--- src/rtl/vl_scsa.sv ---
// Variable-latency speculative carry-select adder with valid/ready handshake.
// Define VL_SCSA_ERR_RECOVERY_EN to add the one-cycle exact repair state (FIX).
module vl_scsa #(
  parameter int WIDTH = 16,
  parameter int SEG   = 4,
  parameter int CNT_W = 16
) (
  input  logic             clk,
  input  logic             rst,
  input  logic [WIDTH-1:0] A_I,
  input  logic [WIDTH-1:0] B_I,
  input  logic             Co_Iin,
  input  logic             in_valid,
  output logic             in_ready,
  output logic [WIDTH-1:0] S_O,
  output logic             Co_O,
  output logic             Err_O,
  output logic             out_valid,
  input  logic             out_ready,
  output logic [CNT_W-1:0] err_cnt
);

  localparam int NSEG = WIDTH / SEG;

`ifdef VL_SCSA_ERR_RECOVERY_EN
  typedef enum logic [1:0] {IDLE, FIX, OUT} state_t;
`else
  typedef enum logic [0:0] {IDLE, OUT} state_t;
`endif

  state_t state_reg, state_next;

  logic [NSEG-1:0]  g, p, c, err_vec;
  logic [WIDTH-1:0] spec_s;
  logic             spec_co, spec_err, accept;

  logic [WIDTH-1:0] s_reg;
  logic             co_reg, err_reg;
  logic [CNT_W-1:0] err_cnt_reg;

  // Each segment's carry-in is the previous segment's generate only.
  for (genvar gi = 0; gi < NSEG; gi++) begin : g_seg
    logic [SEG:0]   sum0;
    logic [SEG-1:0] sum1;

    assign sum0  = {1'b0, A_I[gi*SEG +: SEG]} + {1'b0, B_I[gi*SEG +: SEG]};
    assign sum1  = sum0[SEG-1:0] + SEG'(1);
    assign g[gi] = sum0[SEG];
    assign p[gi] = &(A_I[gi*SEG +: SEG] ^ B_I[gi*SEG +: SEG]);

    if (gi == 0) begin : g_first
      assign c[gi]       = Co_Iin;
      assign err_vec[gi] = 1'b0;
    end else begin : g_rest
      assign c[gi]       = g[gi-1];
      assign err_vec[gi] = p[gi-1] & c[gi-1];
    end

    assign spec_s[gi*SEG +: SEG] = c[gi] ? sum1 : sum0[SEG-1:0];
  end

  assign spec_co  = g[NSEG-1] | (p[NSEG-1] & c[NSEG-1]);
  assign spec_err = |err_vec;

`ifdef VL_SCSA_ERR_RECOVERY_EN
  logic [WIDTH-1:0] a_reg, b_reg, fix_s;
  logic             cin_reg, fix_co, rip_carry;
  logic [SEG:0]     rip_sum;

  // Exact result: carries ripple segment to segment from the held operands.
  always_comb begin
    rip_carry = cin_reg;
    rip_sum   = '0;
    fix_s     = '0;
    for (int k = 0; k < NSEG; k++) begin
      rip_sum = {1'b0, a_reg[k*SEG +: SEG]} + {1'b0, b_reg[k*SEG +: SEG]}
              + {{SEG{1'b0}}, rip_carry};
      fix_s[k*SEG +: SEG] = rip_sum[SEG-1:0];
      rip_carry = rip_sum[SEG];
    end
    fix_co = rip_carry;
  end
`endif

  always_comb begin
    state_next = state_reg;
    case (state_reg)
      IDLE:    in_ready = 1'b1;
      OUT:     in_ready = out_ready;
      default: in_ready = 1'b0;
    endcase
    accept = in_valid & in_ready;
    if (accept) begin
`ifdef VL_SCSA_ERR_RECOVERY_EN
      state_next = spec_err ? FIX : OUT;
`else
      state_next = OUT;
`endif
    end else if (state_reg == OUT && out_ready) begin
      state_next = IDLE;
`ifdef VL_SCSA_ERR_RECOVERY_EN
    end else if (state_reg == FIX) begin
      state_next = OUT;
`endif
    end
  end

  always_ff @(posedge clk) begin
    if (rst) begin
      state_reg   <= IDLE;
      s_reg       <= '0;
      co_reg      <= 1'b0;
      err_reg     <= 1'b0;
      err_cnt_reg <= '0;
`ifdef VL_SCSA_ERR_RECOVERY_EN
      a_reg       <= '0;
      b_reg       <= '0;
      cin_reg     <= 1'b0;
`endif
    end else begin
      state_reg <= state_next;
      if (accept) begin
        s_reg   <= spec_s;
        co_reg  <= spec_co;
        err_reg <= spec_err;
`ifdef VL_SCSA_ERR_RECOVERY_EN
        a_reg   <= A_I;
        b_reg   <= B_I;
        cin_reg <= Co_Iin;
`endif
        if (spec_err && err_cnt_reg != {CNT_W{1'b1}})
          err_cnt_reg <= err_cnt_reg + CNT_W'(1);
`ifdef VL_SCSA_ERR_RECOVERY_EN
      end else if (state_reg == FIX) begin
        s_reg  <= fix_s;
        co_reg <= fix_co;
`endif
      end
    end
  end

  assign S_O       = s_reg;
  assign Co_O      = co_reg;
  assign Err_O     = err_reg;
  assign out_valid = (state_reg == OUT);
  assign err_cnt   = err_cnt_reg;

endmodule

--- config.mk ---
export PLATFORM = ihp-sg13g2
export DESIGN_NAME = vl_scsa
export DESIGN_NICKNAME = d
export VERILOG_FILES = /design/src/rtl/vl_scsa.sv
export SDC_FILE = /design/constraint.sdc
export NUM_CORES = 1
export LEC_CHECK = 0
export BUFFER_PORTS_ARGS = -buffer_cell sg13g2_buf_2
export CORE_UTILIZATION = 29
export DETAILED_ROUTE_END_ITERATION = 10
export PLACE_DENSITY = 0.47
export SYNTH_ARGS = -nofsm -noshare
export SYNTH_HDL_FRONTEND = slang
export SYNTH_SLANG_ARGS = --single-unit
--- constraint.sdc ---
create_clock -name clk -period 1.51 [get_ports clk]
set_clock_uncertainty 0.2 [all_clocks]
set_input_delay 0.302 -clock clk [delete_from_list [all_inputs] [get_ports clk]]
set_output_delay 0.302 -clock clk [all_outputs]
set_load 0.005 [all_outputs]
==> results.py, run 1 <==
metrics = {
    "setup_path": {
        "worst-path-max-fanout": 2,
        "critPathSlowestCell": "xor2_1",
        "max_stage_delay_ns": 0.13,
        "cp_num_buf_inv": 12,
        "critical_path_required_ns": 1.42,
        "critPathArrivalTime_ns": 1.54,
        "timing.critical_path.mode_cell": "buf_1",
        "cp-start-kind": "input pin",
        "critPathTopFamily": "buffers and inverters",
        "cp-end-kind": "flip-flop",
        "path_cells": "buf_16 > xor2_1 > buf_1 > buf_1 > buf_1 > buf_1 > buf_1 > buf_1 > buf_1 > buf_1 > buf_1 > buf_1 > buf_1 > xnor2_1 > mux2_1 > nor2_1",
        "crit_type": "input pin to flip-flop",
    },
    "global_route": {
        "grt_max_degree": 9,
        "grt_antenna_before_repair": 0,
        "grt_usage_pct": 5.57,
        "grt_first_pass_wirelength_mm": 16.0,
        "gr-total-overflow": 0,
        "grt_pass1_vias": 2705,
    },
    "floorplanning": {
        "dieArea_um2": 24900,
        "num_rows": 32,
        "initial_core_util_pct": 29.5,
        "nWellTaps": 0,
        "io_pins": 73,
        "die_x_um": 158,
        "die_h_um": 158,
        "core_area_um2": 14800,
    },
    "timing": {
        "layout_setup_ws_ns": -0.125,
        "tightest_slew_ns": 0.229,
        "fin_crit_ns": 1.63,
        "fin_crit_sh_pct": 108,
        "finalSetupTns_ns": -0.449,
        "maxSlewViolCount": 0,
        "rsz0062_at_grt": "true",
        "fmax_mhz": 612,
        "slew_headroom_pct": 90.9,
        "fanout_violations": 0,
        "finalSetupViolCount": 14,
        "finalHoldViolations": 0,
    },
    "finish": {
        "register_area_um2": 1720,
        "fin_area_um2": 6540,
        "drive_gt1_share_pct": 21.8,
        "fillers": 982,
        "final_nets": 565,
        "multi_input_area_um2": 2600,
        "final_util_pct": 44.2,
        "diodes": 0,
        "syn2layout_area_growth_pct": 49.6,
    },
    "clocking": {
        "cts.clk_slew.worst_paths_ns": 0.04,
        "cts_hold_buf": 0,
        "cts_root_buf": "buf_4",
        "cts_tree": "done",
        "clock_latency_ns": 0.23,
        "htreeDepth": 3,
        "cts_sinks": 35,
        "cts_buffers": 9,
        "clock_path_buffers": 2,
    },
    "logic_synthesis": {
        "yosysMostFrequentCell": "nor2_1",
        "synth.area.top_cells": "dfrbpq_1, xnor2_1, nor2_1",
        "synth-seq-cells": 35,
        "syn_inst": 305,
        "yosys.cell_types.count": 29,
        "seq_area_frac_synth_pct": 39.2,
        "synth_top_area_share_pct": 39.2,
        "ys.warnings.count": 1,
        "ys.flop_type": "dfrbpq_1",
        "synth.avg_cell_area_um2": 14.3,
        "synth_top_area_cell": "dfrbpq_1",
        "synth_common_cells": "nor2_1, dfrbpq_1, nand2_1, a21oi_1, xnor2_1",
        "synthesis.area_um2": 4370,
    },
    "route": {
        "drt_iter0_markers": 112,
        "metal3WireLength_mm": 4.25,
        "wl_metal2_mm": 5.68,
        "vias": 2636,
        "wl_per_cell_um": 19.1,
        "ant_nets": 0,
        "wl_metal4_um": 196,
        "first_pass_iters": 4,
        "routed_wl_mm": 10.1,
        "vias_per_cell": 4.96,
        "top_layer": "Metal4",
        "drc": 0,
    },
    "hold_path": {
        "min_path_type": "input pin to flip-flop",
    },
    "run_status": {
        "outcome": "finished with violations",
        "violations": "negative setup slack",
    },
    "power_and_ir_drop": {
        "comb_power_share_pct": 20.6,
        "swShare_pct": 21.2,
        "p_leak_nw": 537,
        "p_sw_uw": 478,
        "internal_power_mw": 1.78,
        "seq_power_share_pct": 58.7,
        "ir_drop_v": 0.00587,
        "power_density_nw_per_um2": 345,
        "clock_power_share_pct": 20.6,
    },
    "flow_run": {
        "maxCapViolations": 0,
    },
    "placed_design": {
        "dp_hpwl_mm": 7.97,
        "io_buffer_count": 72,
        "finalWeightedCongestion": 0.486,
        "post-place-ws_ns": -0.344,
        "placed_area_um2": 5940,
    },
}
kinds of logic (layout without fill, tap and decap cells):
| logic type | Yosys count | after routing | synth area share, % |
|---|---|---|---|
| DFF | 35 | 35 | 39.2 |
| xor gates and xnor gates | 43 | 43 | 14.3 |
| muxes | 8 | 8 | 3.32 |
| and+or+nand+nor | 135 | 135 | 26.8 |
| other | 1 | 35 | 0.166 |
| buffers and inverters | 27 | 219 | 3.78 |
| AOI/OAI and AO/OA | 56 | 56 | 12.5 |
worst paths after layout:
check / startpoint / end / slack, ns / depth (start not counted)
worst min-delay path: in_valid / out_valid$_SDFFE_PP0P_ / 0.05 / 3
worst min register to register: S_O[13]$_SDFFE_PP0P_ / S_O[13]$_SDFFE_PP0P_ / 0.10 / 2
worst max-delay path: B_I[9] / S_O[9]$_SDFFE_PP0P_ / -0.12 / 16
worst max register to register: err_cnt[4]$_SDFFE_PP0P_ / err_cnt[5]$_SDFFE_PP0P_ / -0.02 / 10
placed cells by master, fill, tap and decap left out, types with 5 or more instances in the layout:
cell and n:
nor2_1 37, inv_1 23, nor4_2 7, nor3_1 7, buf_4 13, xor2_1 18
o21ai_1 20, mux2_1 8, buf_8 5, nand3_1 14, tiehi 35, dfrbpq_1 34
nand2_1 29, xnor2_1 25, buf_2 76, nor3_2 6, buf_1 99, a21oi_1 25
nor2b_1 10
power groups by stage:
stage          combinational, mW  clock (mW)  sequential [mW]
3_3_place_gp               0.407           0             1.34
2_1_floorplan              0.222           0             1.34
4_1_cts                    0.440       0.484             1.33
6_report                   0.466       0.466             1.33
3_5_place_dp               0.412           0             1.34
5_1_grt                    0.524       0.525             1.33
worst register-to-register path, stage by stage (launching register included):
cell and delay, ns:
dfrbpq_1 0.19, nand3_1 0.12, nor3_2 0.11, nand4_1 0.11
buf_4 0.11, o21ai_1 0.11, buf_4 0.16, buf_1 0.10
nor4_2 0.05, xnor2_1 0.10, nor2_1 0.05
what timing repair did:
action	4_1_cts	5_1_grt
gates resized for setup	9	17
endpoints found under the hold margin	0	0
endpoints found under the setup margin	14	22
pin swaps	10	17
setup buffers	15	17
area by class of cell:
class | count | area share [%]
clock buffers | 9 | 2.00
inverters | 18 | 1.50
clock inverters | 5 | 0.416
repair buffers | 187 | 26.3
multi-input cells | 242 | 39.7
flip-flops and latches | 35 | 26.2
tie cells | 35 | 3.88
layer usage:
layer	vias up	track usage (%)
Metal2	1112	14.3
Metal4	0	0.0184
Metal1	1483	-
Metal5	-	0
Metal3	41	8.61
through the flow:
| step | power [mW] | hold WS, ns | cells |
|---|---|---|---|
| after floorplan | 1.56 | 0.0743 | 339 |
| after global placement | 1.75 | 0.0870 | 487 |
| after detailed placement | 1.75 | 0.0898 | 487 |
| after CTS | 2.25 | 0.0392 | 516 |
| after global routing | 2.38 | 0.0266 | 531 |
| final | 2.26 | 0.0484 | 531 |
No activity file was read; power rests on OpenSTA's default activity.
==> run 2: changes to the inputs <==
--- a/config.mk
+++ b/config.mk
@@ -5,10 +5,12 @@
 export SDC_FILE = /design/constraint.sdc
 export NUM_CORES = 1
 export LEC_CHECK = 0
+export ABC_AREA = 1
 export BUFFER_PORTS_ARGS = -buffer_cell sg13g2_buf_2
+export CORE_MARGIN = 20
 export CORE_UTILIZATION = 29
 export DETAILED_ROUTE_END_ITERATION = 10
-export PLACE_DENSITY = 0.47
+export PLACE_DENSITY = 0.48
 export SYNTH_ARGS = -nofsm -noshare
 export SYNTH_HDL_FRONTEND = slang
 export SYNTH_SLANG_ARGS = --single-unit
==> run 2 against run 1 <==
Effect of this change:
- global-route usage fell by 0.42 points
- via count is 7.5% lower
- cell area decreased by 4.4%
- critical path type is now flip-flop to flip-flop
- hold slack improved by 0.011 ns
- register-to-register slack got worse by 0.22 ns
- critical endpoint is now err_cnt[8]$_SDFFE_PP0P_
- clock power down 3%
- the run still ends with negative setup slack unresolved
- combinational power is 4.3% higher
- power up 1.9%
- sequential cell count unchanged
==> results.py, run 2 <==
metrics = {
    "hold_path": {
        "min_path_type": "input pin to flip-flop",
    },
    "clocking": {
        "clock_path_buffers": 2,
        "cts.clk_slew.worst_paths_ns": 0.04,
        "cts_sinks": 35,
        "cts_root_buf": "buf_4",
        "htreeDepth": 3,
        "cts_hold_buf": 0,
        "clock_latency_ns": 0.22,
        "cts_tree": "done",
        "cts_buffers": 9,
    },
    "placed_design": {
        "io_buffer_count": 72,
        "post-place-ws_ns": -0.397,
        "dp_hpwl_mm": 7.49,
        "finalWeightedCongestion": 0.509,
    },
    "setup_path": {
        "cp-end-kind": "flip-flop",
        "cp-start-kind": "flip-flop",
        "critical_path_required_ns": 1.40,
        "worst-path-max-fanout": 2,
        "crit_type": "flip-flop to flip-flop",
        "critPathArrivalTime_ns": 1.64,
    },
    "flow_run": {
        "maxCapViolations": 0,
    },
    "power_and_ir_drop": {
        "power_density_nw_per_um2": 368,
        "p_leak_nw": 475,
        "ir_drop_v": 0.00833,
        "p_total_mw": 2.30,
    },
    "logic_synthesis": {
        "synthesis.area_um2": 4110,
        "synth_top_area_share_pct": 41.8,
        "ys.flop_type": "dfrbpq_1",
        "yosysMostFrequentCell": "nand2_1",
        "syn_inst": 290,
        "synth.avg_cell_area_um2": 14.2,
        "yosys.cell_types.count": 25,
        "ys.warnings.count": 1,
        "synth.area.top_cells": "dfrbpq_1, xnor2_1, nand2_1",
        "seq_area_frac_synth_pct": 41.8,
        "synth_common_cells": "nand2_1, dfrbpq_1, a21oi_1, nand3_1, nor2_1",
        "synth_top_area_cell": "dfrbpq_1",
        "synth-seq-cells": 35,
    },
    "timing": {
        "finalSetupViolCount": 18,
        "rsz0062_at_grt": "true",
        "layout_setup_ws_ns": -0.237,
        "slew_headroom_pct": 93.2,
        "fin_crit_sh_pct": 116,
        "finalHoldViolations": 0,
        "fanout_violations": 0,
        "fmax_mhz": 572,
        "maxSlewViolCount": 0,
        "fin_crit_ns": 1.75,
        "tightest_slew_ns": 0.171,
    },
    "finish": {
        "final_nets": 552,
        "final_cell_mix": "buf_1, buf_2, nand2_1",
        "mostFrequentLayoutCell": "buf_1",
        "diodes": 0,
        "final_util_pct": 46.5,
        "drive_gt1_share_pct": 23.4,
        "syn2layout_area_growth_pct": 52.4,
    },
    "global_route": {
        "grt_first_pass_wirelength_mm": 14.9,
        "grt_max_degree": 9,
        "grt_usage_pct": 5.15,
        "gr-total-overflow": 0,
        "grt_pass1_vias": 2533,
        "grt_antenna_before_repair": 0,
    },
    "route": {
        "drc": 0,
        "first_pass_iters": 4,
        "vias": 2437,
        "vias_per_cell": 4.70,
        "wl_per_cell_um": 18.4,
        "routed_wl_mm": 9.54,
        "drt_iter0_markers": 69,
        "ant_nets": 0,
    },
    "floorplanning": {
        "io_pins": 73,
        "initial_core_util_pct": 30.5,
        "die_h_um": 159,
        "dieArea_um2": 25300,
        "num_rows": 30,
        "die_x_um": 159,
        "core_area_um2": 13400,
        "nWellTaps": 0,
    },
    "run_status": {
        "violations": "negative setup slack",
        "outcome": "finished with violations",
    },
}
==> run 2: changes by cell type in the layout (fill, tap and decap cells not counted), sizes merged, moves of 3 or more <==
cell    previous run  this run
nor2b             10         7
a21oi             26        33
nor3              13         4
nor4               7         0
mux2               8         0
nand2             32        49
a221oi             4         0
nand2b             3         7
nor2              38        27
nand3             14        28
==> run 2: per-stage QoR <==
| step | area, um2 | TNS (ns) | hold slack, ns | instances |
|---|---|---|---|---|
| floorplan | 4370 | -4.60 | 0.0908 | 324 |
| global route | 6260 | -4.89 | 0.0538 | 518 |
| detailed placement | 5660 | -6.01 | 0.0956 | 475 |
| global placement | 5660 | -5.25 | 0.0918 | 475 |
| CTS | 6050 | -2.88 | 0.0504 | 512 |
| finish | 6260 | -2.91 | 0.0598 | 518 |
==> run 2: metal layers <==
metal | share of wire, % | wire length (um) | vias up | track usage (%)
Metal2 | 56 | 5380 | 1007 | 13.4
Metal1 | - | - | 1394 | -
Metal4 | 2.4 | 225 | 0 | 0
Metal5 | 0 | 0 | - | 0
Metal3 | 41 | 3930 | 36 | 7.85
==> run 2: timing repair <==
item | in CTS | in global routing
pin swaps | 9 | 11
gates resized for setup | 11 | 19
gates cloned | 0 | 0
setup buffers | 24 | 12
endpoints found under the setup margin | 17 | 18
==> run 2: report_power, final <==
group          switching [mW]  total (mW)  internal (mW)
logic                   0.231       0.486          0.255
registers              0.0232        1.36           1.34
clock network           0.223       0.451          0.228
total                   0.477        2.30           1.82
==> run 2: layout make-up <==
type	instances	area, um2
fill	871	7190
multi-input combinational	229	2290
timing repair buffer	188	1740
sequential	35	1720
tie	35	254
clock buffer	9	131
inverter	17	94.3
clock inverter	5	27.2
==> run 2: critical path, cell delays in order, from the launching register on <==
cell and delay (ns):
dfrbpq_2 0.19, nand2_2 0.07, nor3_2 0.10, nand4_1 0.15, buf_1 0.10, buf_1 0.06
buf_1 0.07, buf_1 0.06, buf_1 0.06, buf_1 0.07, buf_1 0.07, buf_1 0.08
o21ai_1 0.10, nand2b_1 0.08, nand3_1 0.05, nand2_1 0.05, nor2_1 0.07
==> run 2: logic make-up after synthesis <==
family | share of synthesized area, %
buffers and inverters | 3.98
and+or+nand+nor | 26.0
DFF | 41.8
xor gates and xnor gates | 15.2
other | 0.177
AOI/OAI and AO/OA | 12.9
==> run 2: path summary, 6_finish.rpt <==
path | cells after the start | endpoint | start | slack [ns]
max | 16 | err_cnt[8]$_SDFFE_PP0P_ | err_cnt[1]$_SDFFE_PP0P_ | -0.24
min | 2 | err_cnt[12]$_SDFFE_PP0P_ | rst | 0.06
max reg2reg | 16 | err_cnt[8]$_SDFFE_PP0P_ | err_cnt[1]$_SDFFE_PP0P_ | -0.24
min reg2reg | 2 | Err_O$_SDFFE_PP0P_ | Err_O$_SDFFE_PP0P_ | 0.11
==> run 3: changes to the inputs <==
--- a/config.mk
+++ b/config.mk
@@ -5,12 +5,11 @@
 export SDC_FILE = /design/constraint.sdc
 export NUM_CORES = 1
 export LEC_CHECK = 0
-export ABC_AREA = 1
 export BUFFER_PORTS_ARGS = -buffer_cell sg13g2_buf_2
 export CORE_MARGIN = 20
 export CORE_UTILIZATION = 29
 export DETAILED_ROUTE_END_ITERATION = 10
-export PLACE_DENSITY = 0.48
+export PLACE_DENSITY = 0.47
 export SYNTH_ARGS = -nofsm -noshare
 export SYNTH_HDL_FRONTEND = slang
 export SYNTH_SLANG_ARGS = --single-unit
==> constraint.sdc (replaced) <==
create_clock -name clk -period 1.5 [get_ports clk]
set_clock_uncertainty 0.2 [all_clocks]
set_input_delay 0.3 -clock clk [delete_from_list [all_inputs] [get_ports clk]]
set_output_delay 0.3 -clock clk [all_outputs]
set_load 0.005 [all_outputs]
==> run 3 against run 2 <==
Effect of this change:
- the flow still finishes with violations (negative setup slack)
- sequential cell count stayed put
- utilization is 0.92 points higher
- via count is 9.8% higher
- global-route usage is 0.34 points higher
- combinational power is 2% higher
- clock power is 2% higher
- hold slack worse by 0.021 ns
- wire length is 10% higher
- setup slack better by 0.11 ns
- critical path depth is 1 higher
- power is 0.42% lower
- die area is 4.8% higher
- critical path type is now input pin to flip-flop
- largest cell class unchanged
==> results.py, run 3 (synthesis gave the netlist of run 1 again) <==
metrics = {
    "run_status": {
        "outcome": "finished with violations",
        "violations": "negative setup slack",
    },
    "global_route": {
        "grt_pass1_vias": 2788,
        "grt_usage_pct": 5.50,
        "use_metal3_pct": 8.62,
        "grt_antenna_before_repair": 0,
        "gr-total-overflow": 0,
        "grt_max_degree": 9,
        "use_metal4_pct": 0,
        "grt_first_pass_wirelength_mm": 16.6,
        "use_metal2_pct": 14.0,
        "grt_busiest_layer": "Metal2",
    },
    "timing": {
        "fin_crit_sh_pct": 109,
        "finalHoldViolations": 0,
        "finalSetupTns_ns": -1.44,
        "rsz0062_at_grt": "true",
        "maxSlewViolCount": 0,
        "fin_crit_ns": 1.63,
        "fmax_mhz": 613,
        "layout_setup_ws_ns": -0.130,
        "tightest_slew_ns": 0.237,
        "finalSetupViolCount": 20,
        "slew_headroom_pct": 90.6,
        "fanout_violations": 0,
    },
    "setup_path": {
        "timing.critical_path.from": "A_I[8]",
        "crit_type": "input pin to flip-flop",
        "critical_path_required_ns": 1.40,
        "r2r_end": "err_cnt[14]$_SDFFE_PP0P_",
        "critPathArrivalTime_ns": 1.53,
        "reg2reg_setup_slack_ns": -0.07,
        "cp-start-kind": "input pin",
        "worst-path-max-fanout": 2,
        "reg2reg_from": "err_cnt[3]$_SDFFE_PP0P_",
        "cp-end-kind": "flip-flop",
        "reg2reg_depth": 8,
    },
    "power_and_ir_drop": {
        "comb_power_share_pct": 21.7,
        "p_sw_uw": 476,
        "power_density_nw_per_um2": 337,
        "internal_power_mw": 1.81,
        "p_leak_nw": 499,
        "seq_power_share_pct": 58.3,
        "clock_power_share_pct": 20.0,
        "swShare_pct": 20.8,
        "ir_drop_v": 0.00359,
    },
    "floorplanning": {
        "nWellTaps": 0,
        "num_rows": 31,
        "die_x_um": 163,
        "io_pins": 73,
        "initial_core_util_pct": 30.5,
        "core_area_um2": 14300,
        "dieArea_um2": 26500,
        "die_h_um": 163,
    },
    "finish": {
        "diodes": 0,
        "drive_gt1_share_pct": 20.6,
        "register_area_um2": 1720,
        "syn2layout_area_growth_pct": 55.7,
        "fin_area_um2": 6810,
        "mostFrequentLayoutCell": "buf_1",
        "multi_input_area_um2": 2610,
        "final_nets": 593,
        "final_cell_mix": "buf_1, buf_2, nor2_1",
        "final_util_pct": 47.5,
        "fillers": 913,
    },
    "route": {
        "ant_nets": 0,
        "drt_iter0_markers": 105,
        "routed_wl_mm": 10.5,
        "drc": 0,
        "vias": 2677,
        "wl_per_cell_um": 18.8,
        "vias_per_cell": 4.79,
        "first_pass_iters": 4,
    },
    "hold_path": {
        "min_path_type": "input pin to flip-flop",
        "holdPathStages": 2,
        "hold_path_startpoint": "rst",
        "whs_endpoint": "err_cnt[9]$_SDFFE_PP0P_",
    },
    "placed_design": {
        "finalWeightedCongestion": 0.509,
        "dp_hpwl_mm": 8.25,
        "io_buffer_count": 72,
        "placed_area_um2": 6000,
    },
    "clocking": {
        "cts_sinks": 35,
        "cts_buffers": 9,
        "clock_latency_ns": 0.22,
        "htreeDepth": 3,
        "clock_path_buffers": 2,
        "cts.clk_slew.worst_paths_ns": 0.04,
        "cts_root_buf": "buf_4",
        "cts_tree": "done",
    },
    "flow_run": {
        "maxCapViolations": 0,
    },
}
[run 3: worst max-delay path by stage]
stage	cells after the start	slack, ns	to
final	17	-0.13	S_O[8]$_SDFFE_PP0P_
after detailed placement	9	-0.32	err_cnt[12]$_SDFFE_PP0P_
after CTS	8	-0.06	err_cnt[14]$_SDFFE_PP0P_
after floorplan	8	-0.08	err_cnt[6]$_SDFFE_PP0P_
after global placement	9	-0.31	err_cnt[12]$_SDFFE_PP0P_
after global routing	16	-0.22	S_O[11]$_SDFFE_PP0P_
[run 3: metrics by stage]
stage / instances / setup slack (ns) / power (mW) / hold slack [ns]
after floorplan: 339 / -0.0814 / 1.57 / 0.0743
after global placement: 494 / -0.309 / 1.77 / 0.0905
after detailed placement: 494 / -0.321 / 1.77 / 0.0911
after CTS: 536 / -0.0561 / 2.28 / 0.0314
after global routing: 559 / -0.222 / 2.42 / 0.0206
final: 559 / -0.130 / 2.29 / 0.0383
[run 3: layout make-up]
class | count | share of cell area, %
Sequential cell | 35 | 25.2
Inverter | 18 | 1.44
Tie cell | 35 | 3.73
Multi-Input combinational cell | 242 | 38.3
Timing Repair Buffer | 215 | 29.0
Clock buffer | 9 | 1.92
Clock inverter | 5 | 0.400
[run 3: timing repair]
item                       4_1_cts  5_1_grt
pin swaps                        9       19
setup buffers                   28       24
setup endpoints to repair       12       19
gates resized for setup          6       25
hold buffers                     0        0
[run 3: critical path: stages]
cell	delay, ns
buf_16	0.05
xor2_1	0.11
buf_1	0.09
buf_1	0.08
buf_1	0.08
buf_1	0.07
buf_1	0.07
buf_1	0.06
buf_1	0.06
buf_1	0.06
buf_1	0.06
buf_1	0.06
buf_1	0.06
buf_1	0.07
xnor2_1	0.10
nor2_1	0.06
nor3_1	0.07
[run 3: power groups by stage]
stage,clock network (mW),logic (mW),registers [mW]
floorplan,0,0.224,1.35
global placement,0,0.417,1.35
detailed placement,0,0.421,1.35
CTS,0.485,0.459,1.34
global route,0.527,0.556,1.34
finish,0.459,0.497,1.34
[run 3: layer usage]
layer	wire length, um	vias up	part of all wire [%]
Metal1	-	1533	-
Metal4	139	2	1.3
Metal3	4510	28	43
Metal5	7	-	0.067
Metal2	5840	1114	56
